<file path="config.mk">
export PLATFORM = ihp-sg13g2
export DESIGN_NAME = alu_seq
export DESIGN_NICKNAME = d
export VERILOG_FILES = /design/src/rtl/alu_seq.sv
export SDC_FILE = /design/constraint.sdc
export NUM_CORES = 1
export LEC_CHECK = 0
export BUFFER_PORTS_ARGS = -buffer_cell sg13g2_buf_2
export CAP_MARGIN = 25
export CORE_MARGIN = 20
export CORE_UTILIZATION = 24
export CTS_BUF_LIST = sg13g2_buf_16
export DETAILED_ROUTE_END_ITERATION = 8
export GPL_ROUTABILITY_DRIVEN = 0
export SLEW_MARGIN = 15
export SYNTH_ARGS = -nofsm -noshare
export SYNTH_HDL_FRONTEND = slang
export SYNTH_SLANG_ARGS = --single-unit
</file>
<file path="constraint.sdc">
create_clock -name clk -period 5.9 [get_ports clk]
set_clock_uncertainty 0.1 [all_clocks]
set_input_delay 1.18 -clock clk [delete_from_list [all_inputs] [get_ports clk]]
set_output_delay 1.18 -clock clk [all_outputs]
set_load 0.02 [all_outputs]
</file>
<file path="src/rtl/alu_seq.sv">
// Registered, parametrised ALU with valid/ready handshakes and an iterative
// shift-add multiplier for MUL/MULHU.
module alu_seq #(
    parameter int WIDTH  = 32,
    parameter bit MUL_EN = 1'b1
) (
    input  logic             clk,
    input  logic             reset_n,
    input  logic             in_valid,
    output logic             in_ready,
    input  logic [WIDTH-1:0] BussA,
    input  logic [WIDTH-1:0] BussB,
    input  logic [3:0]       ALUControl,
    output logic             out_valid,
    input  logic             out_ready,
    output logic [WIDTH-1:0] Output,
    output logic             CarryOut,
    output logic             overflow,
    output logic             zero,
    output logic             negative,
    output logic             busy,
    output logic             state_dbg
);

    // Handshake: a transfer happens on a rising edge where valid && ready are both
    // high; valid never depends on ready, and data is held while valid && !ready.

    localparam int SW = $clog2(WIDTH);
    localparam logic [SW-1:0] CNT_LAST = SW'(WIDTH - 1);

    localparam logic [3:0] OP_NOR   = 4'd0;
    localparam logic [3:0] OP_SLT   = 4'd1;
    localparam logic [3:0] OP_ADD   = 4'd2;
    localparam logic [3:0] OP_SUB   = 4'd3;
    localparam logic [3:0] OP_AND   = 4'd4;
    localparam logic [3:0] OP_OR    = 4'd5;
    localparam logic [3:0] OP_XOR   = 4'd6;
    localparam logic [3:0] OP_SLTU  = 4'd7;
    localparam logic [3:0] OP_SLL   = 4'd8;
    localparam logic [3:0] OP_SRL   = 4'd9;
    localparam logic [3:0] OP_SRA   = 4'd10;
    localparam logic [3:0] OP_MUL   = 4'd11;
    localparam logic [3:0] OP_MULHU = 4'd12;

    typedef enum logic {
        S_IDLE = 1'b0,
        S_MUL  = 1'b1
    } state_t;

    state_t state, state_next;

    logic accept, is_mul_op, mul_start, mul_done;

    logic [WIDTH:0]   add_sum;
    logic [WIDTH-1:0] add_b;
    logic             add_sub, add_ovf;
    logic [SW-1:0]    shamt;
    logic [WIDTH-1:0] alu_res;
    logic             alu_carry, alu_ovf;

    logic [WIDTH-1:0]   mul_a, mul_b;
    logic [2*WIDTH-1:0] acc, acc_next;
    logic [WIDTH:0]     mul_sum;
    logic [WIDTH-1:0]   mul_addend, mul_res;
    logic [SW-1:0]      cnt;
    logic               mul_hi;

    assign is_mul_op = MUL_EN && ((ALUControl == OP_MUL) || (ALUControl == OP_MULHU));
    assign busy      = (state == S_MUL);
    assign state_dbg = state;

    always_ff @(posedge clk or negedge reset_n) begin
        if (!reset_n) state <= S_IDLE;
        else          state <= state_next;
    end

    always_comb begin
        state_next = state;
        in_ready   = 1'b0;
        accept     = 1'b0;
        mul_start  = 1'b0;
        mul_done   = 1'b0;
        case (state)
            S_IDLE: begin
                in_ready = !out_valid || out_ready;
                accept   = in_valid && in_ready;
                if (accept && is_mul_op) begin
                    mul_start  = 1'b1;
                    state_next = S_MUL;
                end
            end
            S_MUL: begin
                if (cnt == CNT_LAST) begin
                    mul_done   = 1'b1;
                    state_next = S_IDLE;
                end
            end
            default: state_next = S_IDLE;
        endcase
    end

    // Single-cycle datapath; subtract-style ops share the adder as A + ~B + 1.
    always_comb begin
        add_sub   = (ALUControl == OP_SUB) || (ALUControl == OP_SLT) || (ALUControl == OP_SLTU);
        add_b     = add_sub ? ~BussB : BussB;
        add_sum   = {1'b0, BussA} + {1'b0, add_b} + {{WIDTH{1'b0}}, add_sub};
        add_ovf   = (BussA[WIDTH-1] == add_b[WIDTH-1]) && (add_sum[WIDTH-1] != BussA[WIDTH-1]);
        shamt     = BussB[SW-1:0];
        alu_res   = '0;
        alu_carry = 1'b0;
        alu_ovf   = 1'b0;
        case (ALUControl)
            OP_NOR:  alu_res = ~(BussA | BussB);
            OP_SLT: begin
                alu_res   = {{(WIDTH-1){1'b0}}, add_sum[WIDTH-1] ^ add_ovf};
                alu_carry = add_sum[WIDTH];
            end
            OP_ADD, OP_SUB: begin
                alu_res   = add_sum[WIDTH-1:0];
                alu_carry = add_sum[WIDTH];
                alu_ovf   = add_ovf;
            end
            OP_AND:  alu_res = BussA & BussB;
            OP_OR:   alu_res = BussA | BussB;
            OP_XOR:  alu_res = BussA ^ BussB;
            OP_SLTU: begin
                alu_res   = {{(WIDTH-1){1'b0}}, ~add_sum[WIDTH]};
                alu_carry = add_sum[WIDTH];
            end
            OP_SLL:  alu_res = BussA << shamt;
            OP_SRL:  alu_res = BussA >> shamt;
            OP_SRA:  alu_res = $unsigned($signed(BussA) >>> shamt);
            default: alu_res = '0;
        endcase
    end

    // Right-shifting shift-add: the upper half accumulates, the lower half
    // collects product bits as they retire.
    always_comb begin
        mul_addend = mul_b[0] ? mul_a : '0;
        mul_sum    = {1'b0, acc[2*WIDTH-1:WIDTH]} + {1'b0, mul_addend};
        acc_next   = {mul_sum, acc[WIDTH-1:1]};
        mul_res    = mul_hi ? acc_next[2*WIDTH-1:WIDTH] : acc_next[WIDTH-1:0];
    end

    always_ff @(posedge clk or negedge reset_n) begin
        if (!reset_n) begin
            mul_a  <= '0;
            mul_b  <= '0;
            acc    <= '0;
            cnt    <= '0;
            mul_hi <= 1'b0;
        end else if (mul_start) begin
            mul_a  <= BussA;
            mul_b  <= BussB;
            acc    <= '0;
            cnt    <= '0;
            mul_hi <= (ALUControl == OP_MULHU);
        end else if (state == S_MUL) begin
            acc   <= acc_next;
            mul_b <= mul_b >> 1;
            cnt   <= cnt + {{(SW-1){1'b0}}, 1'b1};
        end
    end

    // A completion wins over the consumer's clear of out_valid.
    always_ff @(posedge clk or negedge reset_n) begin
        if (!reset_n) begin
            out_valid <= 1'b0;
            Output    <= '0;
            CarryOut  <= 1'b0;
            overflow  <= 1'b0;
            zero      <= 1'b0;
            negative  <= 1'b0;
        end else if (accept && !is_mul_op) begin
            out_valid <= 1'b1;
            Output    <= alu_res;
            CarryOut  <= alu_carry;
            overflow  <= alu_ovf;
            zero      <= (alu_res == '0);
            negative  <= alu_res[WIDTH-1];
        end else if (mul_done) begin
            out_valid <= 1'b1;
            Output    <= mul_res;
            CarryOut  <= 1'b0;
            overflow  <= 1'b0;
            zero      <= (mul_res == '0);
            negative  <= mul_res[WIDTH-1];
        end else if (out_ready) begin
            out_valid <= 1'b0;
        end
    end

endmodule

</file>
== After elaboration in Yosys (flattened, before gate mapping) ==
Cells that the tools add are included.
Widths: inputs -> output; s select.

* Bits in registers: 172
* Bits of input ports: 72
* Output and inout bits: 40
* Word-level logic and storage cells: 92

* Add/sub/neg operators: 4
* Equality and inequality tests: 15
* Shifts and indexed selects: 3
* Muxes and demuxes: 32
* Bitwise logic cells: 8
* Reduce and logical (&&, ||, !) cells: 18

{| class="wikitable"
|+ Operator list
! kind !! count
|-
| $pmux 32 s10 || 1
|-
| $mux 32 || 7
|-
| $mux 64 || 2
|-
| $add 32x32->33 || 2
|-
| $logic_not 32->1 || 2
|-
| $not 32->32 || 2
|-
| $add 33x1->33 || 1
|-
| $and 32x32->32 || 1
|-
| $or 32x32->32 || 1
|-
| $shl 32x5->32 || 1
|-
| $shr 32x5->32 || 1
|-
| $sshr 32x5->32 || 1
|-
| $xor 32x32->32 || 1
|-
| $eq 4x4->1 const B || 5
|-
| $mux 1 || 19
|-
| $eq 4x3->1 const B || 4
|-
| $mux 5 || 2
|-
| $eq 4x2->1 const B || 2
|-
| $add 5x1->5 const B || 1
|-
| $eq 5x5->1 const B || 1
|-
| $eq 4x1->1 const B || 1
|-
| $logic_and 1x1->1 || 4
|-
| $logic_not 4->1 || 1
|-
| $logic_or 1x1->1 || 4
|-
| other kinds (10) || 13
|}

== Depth between registers and ports, before layout ==
Gate-level depths: netlist of run 1.

* Depth after elaboration: 12
* Depth in mapped cells: 27
* Depth with buffers taken out: 19

== Worst setup path after synthesis of run 1 ==
No wires, ideal clock.

* Path kind: input to register
* Start: input ALUControl[3]
* End: register zero
* Setup time: 116 ps
* Arrival: 4262 ps
* Required time: 5684 ps
* Path slack: 1423 ps
* Stages on the path: 27
* Path buffers: 8
* Path through: buf_8 -> nand2b_2 -> buf_8 -> nor2_2 -> buf_8 -> a221oi_1 -> a221oi_1 -> buf_8 -> a22oi_1 -> a221oi_1 -> buf_4 -> o21ai_1 -> o21ai_1 -> buf_2 -> nor3_1 -> or4_1 -> buf_4 -> a221oi_1 -> buf_2 -> a22oi_1 -> or3_1 -> a21oi_2 -> a22oi_1 -> nor4_2 -> mux2_2 -> nor4_2 -> or3_1

* Longest elaborated chain between the ends: 12
* Elaborated cells between the ends (all ways): 31
* Classes of those cells: add/sub (2); eq/ne (14); mux (3); bitwise (2); reduce/logical (10)

{| class="wikitable"
|+ Ends and longest elaborated chain
! element !! line !! text
|-
| from (decl) || 13 || <nowiki>input logic [3:0] ALUControl,</nowiki>
|-
| $eq 4x2->1 or $eq 4x1->1 (tied branches) || 104, 112 ||
|-
| $logic_or 1x1->1 (2 in series) || 104 || <nowiki>add_sub = (ALUControl == OP_SUB) || (ALUControl == OP_SLT) || (ALUControl == OP_SLTU);</nowiki>
|-
| $mux 32 || 105 || <nowiki>add_b = add_sub ? ~BussB : BussB;</nowiki>
|-
| $add 32x32->33 || 106 || <nowiki>add_sum = {1'b0, BussA} + {1'b0, add_b} + {{WIDTH{1'b0}}, add_sub};</nowiki>
|-
| $add 33x1->33 || 106 ||
|-
| $ne 1x1->1 || 107 || <nowiki>add_ovf = (BussA[WIDTH-1] == add_b[WIDTH-1]) && (add_sum[WIDTH-1] != BussA[WIDTH-1]);</nowiki>
|-
| $logic_and 1x1->1 || 107 ||
|-
| $xor 1x1->1 || 115 || <nowiki>alu_res = {{(WIDTH-1){1'b0}}, add_sum[WIDTH-1] ^ add_ovf};</nowiki>
|-
| $pmux 32 s10 || 112 || <nowiki>case (ALUControl)</nowiki>
|-
| $logic_not 32->1 || 180 || <nowiki>zero <= (alu_res == '0);</nowiki>
|-
| $mux 1 || 175 || <nowiki>end else if (accept && !is_mul_op) begin</nowiki>
|-
| to (signal assigned) || 180 ||
|-
| to (signal assigned) || 187 || <nowiki>zero <= (mul_res == '0);</nowiki>
|-
| to (decl) || 19 || <nowiki>output logic zero,</nowiki>
|}

Several ways; a longest one is shown, not always the timed one.
A chain may end at the register's enable or synchronous reset.

== Worst setup path in the final report of run 1 ==
* Start: input ALUControl[0]
* End: register zero

The elaborated chain is that of the path after synthesis.

==> results of run 1 <==
[placed cells by master, fill, tap and decap left out, drive strengths merged, types with 102 or more instances in the layout]
cell type and count:
buf 487, nand3 104, a21oi 237, nor2 257, nand2 368, mux2 102
o21ai 331, a22oi 122, xnor2 111, dfrbpq 170
[cell families after synthesis]
kind of cell              Yosys count
AOI/OAI and AO/OA                 773
buffers and inverters             447
and+or+nand+nor                  1118
DFF                               170
muxes                             142
xor gates and xnor gates          144
[per-layer routing]
metal   vias to the layer above  share of wire
Metal1                    10060              -
Metal2                     9823           0.44
Metal3                     1112           0.46
Metal4                       98          0.088
Metal5                        -         0.0098
[state kept, by name (all words and copies together), names as in the netlist]
name and flops:
acc 63, Output 32, mul_a 32, mul_b 32, cnt 5, CarryOut 1, busy 1, mul_hi 1
out_valid 1, overflow 1, zero 1
[per-stage QoR]
step / setup WS (ps) / hold slack, ps / instances
after floorplan: 1423 / 166.7 / 2794
after global placement: 572.5 / 176.1 / 2875
after detailed placement: 457.1 / 178.7 / 2875
after CTS: 760.3 / 185.9 / 2934
after global routing: 468.5 / 159.3 / 2934
final: 663.7 / 182.0 / 2934
[critical path: cells and delay by family]
family,cells,cell delay (ps)
AOI/OAI and AO/OA,9,1590
and+or+nand+nor,9,1570
buffers and inverters,4,730
muxes,1,240
[power by group through the flow]
stage               clock [W]  combinational (W)  sequential [W]
floorplan                   0            0.00143         0.00240
global placement            0            0.00191         0.00254
detailed placement          0            0.00193         0.00254
CTS                   0.00170            0.00194         0.00253
global route          0.00176            0.00215         0.00258
finish                0.00169            0.00196         0.00252
[final cells by class]
cell class,instances,share of cell area
multi-input combinational,2177,0.6087
sequential,170,0.2250
timing repair buffer,438,0.09149
clock buffer,49,0.06006
inverter,90,0.01324
clock inverter,10,0.001471
[final timing paths]
check,end,depth (start not counted),start
worst max-delay path,zero,23,ALUControl[0]
worst min-delay path,Output[27],2,Output[27]
worst max register to register,zero,20,mul_b[0]
worst min register to register,Output[27],2,Output[27]
max in group asynchronous,cnt[1],7,reset_n
min in group asynchronous,mul_b[16],1,reset_n
[synth_stat cells, drive strengths merged (15+ instances only)]
library cell  instances
nor4                 32
nand4                29
nor2                257
or2                  35
inv                  90
nand2b               44
nand3               104
nor3                 69
mux2                102
mux4                 40
or3                  15
xor2                 33
a221oi               50
nor2b                36
o21ai               331
and2                 98
nand2               368
a21o                 33
dfrbpq              170
a22oi               122
a21oi               237
xnor2               111
buf                 357
==> metrics.md, run 1 <==
| Metric | Value |
|---|---|
| Int Pwr | `0.004168 W` |
| Startpoint types | `input port` |
| Sum Neg Setup Slack | `0 ps` |
| R2r setup slk | `1810 ps` |
| Minimum clock period | `5236 ps` |
| Crit-path slowest cell | `or4_1` |
| Via count | `21.09k` |
| Total power | `0.006174 W` |
| Post-Synthesis Cells | `2794` |
| Drt first pass iters | `5` |
| Peak fanout along the critical path | `8` |
| Slew Limit Fails | `0` |
| Max Cap Viol | `0` |
| Post-route ant nets | `0` |
| Sequential cell area | `8328 um2` |
| Diode count | `0` |
| Area contributors post-synth | `dfrbpq_1, o21ai_1, nand2_1, buf_1, a21oi_1` |
| P_leak | `6654 nW` |
| Hold Crit Class | `register to register` |
| Global-route wire length before repair | `152200 um` |
| Cell Chain, Critical Path | `buf_2, buf_1, nor2b_2, buf_1, buf_1, a21oi_2, nor3_1, nor3_1, a21o_1, a221oi_1, o21ai_1, o21ai_1, nor3_1, or4_1, a221oi_1, a22oi_1, or3_1, a21oi_2, a22oi_1, nor4_2, mux2_2, nor4_2, or3_1` |
| Die boundary width | `417.7 um` |
| Post-Place Cell Area | `34730 um2` |
| N_taps | `0` |
| # port buffers | `111` |
| RSZ-0062 raised after global routing | `no` |
| Multiplexer area fraction after synthesis | `0.09865` |
| CP arrival | `5320 ps` |
| WL Metal3 | `48700 um` |
| Seq pwr share | `0.409` |
| Worst-Margin Slew | `575.2 ps` |
| Core Rows | `99` |
| Synth warnings | `1` |
| Post-route core utilization | `0.2621` |
| Clock net sink count | `170` |
| Grt Metal4 use | `0.008947` |
| Synthesized area per cell | `12.25 um2` |
| Post-CTS sizing | `0` |
| Switching power | `0.002000 W` |
| WS Path Type | `input port to register` |
| Max-fanout violation count | `1` |
| Worst Setup End Kind | `register` |
| Number of placed I/O pins | `112` |
| Total track usage | `0.07523` |
| CTS tree | `built` |
| CTS clk-pin slew, worst paths | `20 ps` |
| Mapped Area | `34230 um2` |
| Power Dens Cells | `166.8 nW/um2` |
| Wl on Metal2 | `45880 um` |
| Busiest metal layer after global routing | `Metal2` |
| Peak per-stage delay on the critical path | `290 ps` |
| Synth top area share | `0.2433` |
| Simple-gate portion of the synthesized area | `0.2746` |
| Initial antenna violation count | `0` |
| Final setup fails | `0` |
| Residual DRC | `0` |
| Final hold vios | `0` |
| Top FF cell, synth | `dfrbpq_1` |
| Clk pwr share | `0.274` |
| Final instance area | `37010 um2` |
| Syn Nets | `2866` |
| Main combinational cell family by area after synthesis | `simple AND/OR/NAND/NOR gates` |
| Die area | `174400 um2` |
| Status | `finished with violations` |
| Root buffer cell | `buf_16` |
| Vias in the first global route | `20.16k` |
| Area Overhead vs Synth | `8.104%` |
| Metal4 routed WL | `9212 um` |
| Worst vdd ir | `0.003981 V` |
| Starting Density | `0.2425` |
| Clk buf depth | `3` |
| Detailed placer's ending HPWL | `87530 um` |
| Grt ovf | `0` |
| Sw Ratio | `0.3239` |
| Synth cell types | `38` |
| WL/cell | `35.73 um` |
| Post-CTS setup buffers | `0` |
| Total CTS buffers | `49` |
| Worst Path Required | `5980 ps` |
| Failing checks | `fanout limit` |
| Logic pwr share | `0.318` |
| Area of the multi-input gates | `22530 um2` |
| Share of cells above drive strength 1 | `0.06203` |
| Compound-Gate Fraction of Synth Area | `0.2237` |
| Number of DRC markers in iteration 0 | `1937` |
| Final WL | `104800 um` |
| Metal3 Usage GRT | `0.1270` |
| Max Clock Freq | `0.1910 GHz` |
| H-tree Lvls | `5` |
| Largest area contributor in the netlist | `dfrbpq_1` |
| Die Y | `417.7 um` |
| Post-synthesis sequential area ratio | `0.2433` |
| GR Util Metal2 | `0.1681` |
| Later-pin clock latency in the skew report | `310 ps` |
| Core area | `141200 um2` |
| Yosys reg bits | `170` |
| Xor-xnor portion of the synthesized cell area | `0.06107` |
| Worst slew margin | `0.7706` |
| Via/cell ratio | `7.188` |
| Fin crit share | `0.8875` |
| CTS Hold Bufs | `0` |
| Fillers | `9876` |
| Final Net Count | `2998` |
| Largest net degree at the start of global routing | `17` |
(Power assumes the default switching activity.)
==> inputs of run 2 (changes only) <==
--- a/config.mk
+++ b/config.mk
@@ -12,6 +12,7 @@
 export CTS_BUF_LIST = sg13g2_buf_16
 export DETAILED_ROUTE_END_ITERATION = 8
 export GPL_ROUTABILITY_DRIVEN = 0
+export MAX_ROUTING_LAYER = Metal4
 export SLEW_MARGIN = 15
 export SYNTH_ARGS = -nofsm -noshare
 export SYNTH_HDL_FRONTEND = slang
==> metrics.md, run 2 (synthesized netlist as in run 1, its figures left out) <==
| Metric | Value |
|---|---|
| Status | `finished with violations` |
| Failing checks | `fanout limit` |
| Max Cap Viol | `0` |
| Core area | `141200 um2` |
| H-tree Lvls | `5` |
| Worst Setup End Kind | `register` |
| R2r setup slk | `1800 ps` |
| Die Y | `417.7 um` |
| Max-fanout violation count | `1` |
| Total CTS buffers | `49` |
| Top reg by flops | `acc` |
| Crit-path slowest cell | `a221oi_1` |
| Global-route wire length before repair | `152800 um` |
| Wl on Metal2 | `46680 um` |
| Core Rows | `99` |
| Minimum clock period | `5249 ps` |
| Max Clock Freq | `0.1905 GHz` |
| Post-Place Cell Area | `34730 um2` |
| CP Buf/Inv Count | `4` |
| Cell Chain, Critical Path | `buf_2, buf_1, nor2b_2, buf_1, buf_1, a21oi_2, nor3_1, nor3_1, a21o_1, a221oi_1, o21ai_1, o21ai_1, nor3_1, or4_1, a221oi_1, a22oi_1, or3_1, a21oi_2, a22oi_1, nor4_2, mux2_2, nor4_2, or3_1` |
| Total track usage | `0.1039` |
| WL Metal3 | `49680 um` |
| CTS clk-pin slew, worst paths | `20 ps` |
| Vias in the first global route | `20.22k` |
| WS Path Type | `input port to register` |
| Hold Crit Class | `register to register` |
| Metal4 routed WL | `8648 um` |
| Residual DRC | `0` |
| Grt ovf | `0` |
| Via/cell ratio | `7.213` |
| Number of DRC markers in iteration 0 | `1922` |
| Max FFs per register | `63` |
| RSZ-0062 raised after global routing | `no` |
| Peak fanout along the critical path | `8` |
| Sum Neg Setup Slack | `0 ps` |
| Die boundary width | `417.7 um` |
| CTS tree | `built` |
| Post-route ant nets | `0` |
| Power Dens Cells | `167.0 nW/um2` |
| Final instance area | `37010 um2` |
| Most common library cell in the layout ignoring fill and taps | `nand2_1` |
| Clock net sink count | `170` |
| Highest routed metal layer | `Metal4` |
| Fin crit share | `0.8896` |
| Later-pin clock latency in the skew report | `310 ps` |
| CP arrival | `5330 ps` |
| Final setup fails | `0` |
| Diode count | `0` |
| Peak per-stage delay on the critical path | `310 ps` |
| Dpl cells | `2875` |
| Root buffer cell | `buf_16` |
| Worst slew margin | `0.7798` |
| Post-CTS sizing | `0` |
| WL/cell | `35.79 um` |
| Via count | `21.16k` |
| Area Overhead vs Synth | `8.104%` |
| Startpoint types | `input port` |
| Final Net Count | `2998` |
| Top Family by Delay on Critical Path | `compound AO/OA/AOI/OAI gates` |
| Starting Density | `0.2425` |
| # port buffers | `111` |
| Final Instance Count excl. Fillers | `2934` |
| Share of cells above drive strength 1 | `0.06203` |
| Drt first pass iters | `5` |
| CTS Hold Bufs | `0` |
| Worst Path Required | `5980 ps` |
| P_leak | `6654 nW` |
| Final hold vios | `0` |
| Final WL | `105000 um` |
| Commonest non-fill, non-tap cells in the layout | `nand2_1, o21ai_1, buf_1` |
| Clk buf depth | `3` |
| Detailed placer's ending HPWL | `87530 um` |
| Die area | `174400 um2` |
| Worst-Margin Slew | `552.2 ps` |
| Worst vdd ir | `0.003966 V` |
| Post-route core utilization | `0.2621` |
| Number of placed I/O pins | `112` |
| N_taps | `0` |
| Largest net degree at the start of global routing | `17` |
| Slew Limit Fails | `0` |
| Post-CTS setup buffers | `0` |
| Initial antenna violation count | `0` |
run 2: cell counts in the layout (fill, tap and decap cells not counted):
No cell type changed its count.
run 2: report_power, final:
group | switching, W | internal (W)
Sequential | 0.000301 | 0.00222
Combinational | 0.00123 | 0.000739
Clock | 0.000474 | 0.00121
run 2: per-layer routing:
metal	vias up	track usage
Metal5	-	-
Metal2	9908	0.1718
Metal1	10070	-
Metal4	0	0.005259
Metal3	1190	0.1285
run 2: final timing paths:
kind                                     from  cells after the start    endpoint
worst max-delay path            ALUControl[0]                     23        zero
worst min-delay path               Output[27]                      2  Output[27]
worst max register to register       mul_b[0]                     20        zero
worst min register to register     Output[27]                      2  Output[27]
max in group asynchronous             reset_n                      7      cnt[1]
min in group asynchronous             reset_n                      1   mul_b[16]
run 2: cell type report:
type / count / area [um2]
multi-input cells: 2177 / 22530
flip-flops and latches: 170 / 8328
clock inverters: 10 / 54.43
fillers: 9876 / 104200
clock buffers: 49 / 2223
repair buffers: 438 / 3386
inverters: 90 / 489.9
run 2: stage by stage:
stage,power (W),hold WS [ps],worst slack (ps)
after floorplan,0.003829,166.7,1423
after global placement,0.004443,176.1,572.5
after detailed placement,0.004470,178.7,457.1
after CTS,0.006166,185.9,760.3
after global routing,0.006486,159.3,467.8
final,0.006180,184.0,651.3
run 2: tightest hold or removal path, cell delays in order (launching register included):
cell	delay, ps
dfrbpq_1	170
nand2_1	40
nand2_1	40
==> inputs of run 3 (changes only) <==
--- a/config.mk
+++ b/config.mk
@@ -5,12 +5,12 @@
 export SDC_FILE = /design/constraint.sdc
 export NUM_CORES = 1
 export LEC_CHECK = 0
-export BUFFER_PORTS_ARGS = -buffer_cell sg13g2_buf_2
 export CAP_MARGIN = 25
 export CORE_MARGIN = 20
 export CORE_UTILIZATION = 24
 export CTS_BUF_LIST = sg13g2_buf_16
 export DETAILED_ROUTE_END_ITERATION = 8
+export DONT_BUFFER_PORTS = 1
 export GPL_ROUTABILITY_DRIVEN = 0
 export MAX_ROUTING_LAYER = Metal4
 export SLEW_MARGIN = 15
==> metrics.md, run 3 (synthesized netlist as in run 1, its figures left out) <==
| Metric | Value |
|---|---|
| Status | `finished with violations` |
| Failing checks | `fanout limit` |
| Fin crit share | `0.8663` |
| WL/cell | `38.82 um` |
| Hold Crit Class | `register to register` |
| Worst Setup End Kind | `register` |
| Max FFs per register | `63` |
| Worst vdd ir | `0.004068 V` |
| Detailed placer's ending HPWL | `81200 um` |
| Total CTS buffers | `49` |
| GR Util Metal2 | `0.1683` |
| RSZ-0062 raised after global routing | `no` |
| Later-pin clock latency in the skew report | `310 ps` |
| Via count | `20.46k` |
| Area Overhead vs Synth | `1.691%` |
| Worst-Margin Slew | `655.3 ps` |
| Die Y | `417.7 um` |
| Die boundary width | `417.7 um` |
| HP Start | `mul_b[3]` |
| Area of the multi-input gates | `22530 um2` |
| Power Dens Cells | `171.6 nW/um2` |
| Sum Neg Setup Slack | `0 ps` |
| N_taps | `0` |
| Max Clock Freq | `0.1956 GHz` |
| Fillers | `9868` |
| Core area | `141200 um2` |
| Clock net sink count | `170` |
| Post-CTS sizing | `0` |
| WS Path Type | `input port to register` |
| Initial antenna violation count | `0` |
| Residual DRC | `0` |
| Top reg by flops | `acc` |
| CP arrival | `5190 ps` |
| Hold path endpoint | `mul_b[3]` |
| Final Net Count | `2724` |
| Diode count | `0` |
| Worst R2R End | `zero` |
| H-tree Lvls | `5` |
| Via/cell ratio | `7.693` |
| Most common library cell in the layout ignoring fill and taps | `nand2_1` |
| Worst slew margin | `0.7386` |
| Global-route wire length before repair | `148600 um` |
| Final WL | `103300 um` |
| Worst R2R Start | `mul_b[0]` |
| Commonest non-fill, non-tap cells in the layout | `nand2_1, o21ai_1, nor2_1` |
| Worst reg-to-reg path cell count | `21` |
| Hold depth | `2` |
| Root buffer cell | `buf_16` |
| WL Metal3 | `48680 um` |
| Grt Metal4 use | `0.006591` |
| Wl on Metal2 | `44980 um` |
| Post-CTS setup buffers | `0` |
| Total power | `0.005974 W` |
| CTS tree | `built` |
| Metal3 Usage GRT | `0.1251` |
| Post-route ant nets | `0` |
| Number of DRC markers in iteration 0 | `2123` |
| Sequential cell area | `8328 um2` |
| Max-fanout violation count | `1` |
| Busiest metal layer after global routing | `Metal2` |
| Starting Density | `0.2425` |
| Minimum clock period | `5111 ps` |
| Die area | `174400 um2` |
| CTS clk-pin slew, worst paths | `30 ps` |
| Grt ovf | `0` |
| Clk buf depth | `3` |
| Startpoint types | `input port` |
| Largest net degree at the start of global routing | `171` |
| Core Rows | `99` |
| Slew Limit Fails | `0` |
| Share of cells above drive strength 1 | `0.02556` |
| P_leak | `6785 nW` |
| Metal4 routed WL | `9615 um` |
| CTS Hold Bufs | `0` |
| Total track usage | `0.1020` |
| Vias in the first global route | `19.11k` |
| Final setup fails | `0` |
| Final hold vios | `0` |
| Worst Path Required | `5980 ps` |
| Max Cap Viol | `0` |
| Number of placed I/O pins | `112` |
| R2r setup slk | `1630 ps` |
| # port buffers | `0` |
| Drt first pass iters | `7` |
| Peak fanout along the critical path | `32` |
-- run 3: critical path, cell delays in order --
cell	delay, ps
nor2b_2	110
buf_1	160
buf_1	230
buf_1	220
nor3_1	100
nor3_1	160
nor3_1	90
and4_1	100
a221oi_1	440
o21ai_1	240
o21ai_1	230
nor3_1	80
or4_1	280
a221oi_1	270
a22oi_1	180
or3_1	190
a21oi_2	80
a22oi_1	100
nor4_2	240
mux2_2	240
nor4_2	140
or3_1	120
-- run 3: worst max-delay path by stage --
stage                        from    to  depth (start not counted)
floorplan           ALUControl[3]  zero                         27
finish              ALUControl[2]  zero                         22
global placement    ALUControl[0]  zero                         21
detailed placement  ALUControl[3]  zero                         20
global route        ALUControl[3]  zero                         20
CTS                 ALUControl[3]  zero                         20
-- run 3: layout make-up --
class | count | share of cell area
Inverter | 90 | 0.01407
Clock buffer | 49 | 0.06385
Timing Repair Buffer | 164 | 0.03419
Multi-Input combinational cell | 2177 | 0.6471
Clock inverter | 10 | 0.001564
Sequential cell | 170 | 0.2392
-- run 3: where the power goes --
| group | switching (W) | internal [W] |
|---|---|---|
| logic | 0.000986 | 0.000653 |
| clock network | 0.000497 | 0.00121 |
| registers | 0.000401 | 0.00222 |
| total | 0.00188 | 0.00408 |
-- run 3: per-layer routing --
layer   vias up  part of all wire
Metal5        -                 0
Metal4        0             0.093
Metal3     1306              0.47
Metal2     9661              0.44
Metal1     9496                 -
-- run 3: per-stage QoR --
| step | util | hold slack (ps) | setup slack (ps) | cell area (um2) | std cells |
|---|---|---|---|---|---|
| floorplan | - | 166.7 | 1423 | 34230 | 2794 |
| finish | 0.2466 | 186.4 | 788.8 | 34810 | 2660 |
| global route | 0.2466 | 199.0 | 458.9 | 34810 | 2660 |
| global placement | 0.2304 | 177.6 | 523.3 | 32530 | 2601 |
| CTS | 0.2466 | 188.3 | 786.3 | 34810 | 2660 |
| detailed placement | 0.2304 | 179.4 | 451.4 | 32530 | 2601 |
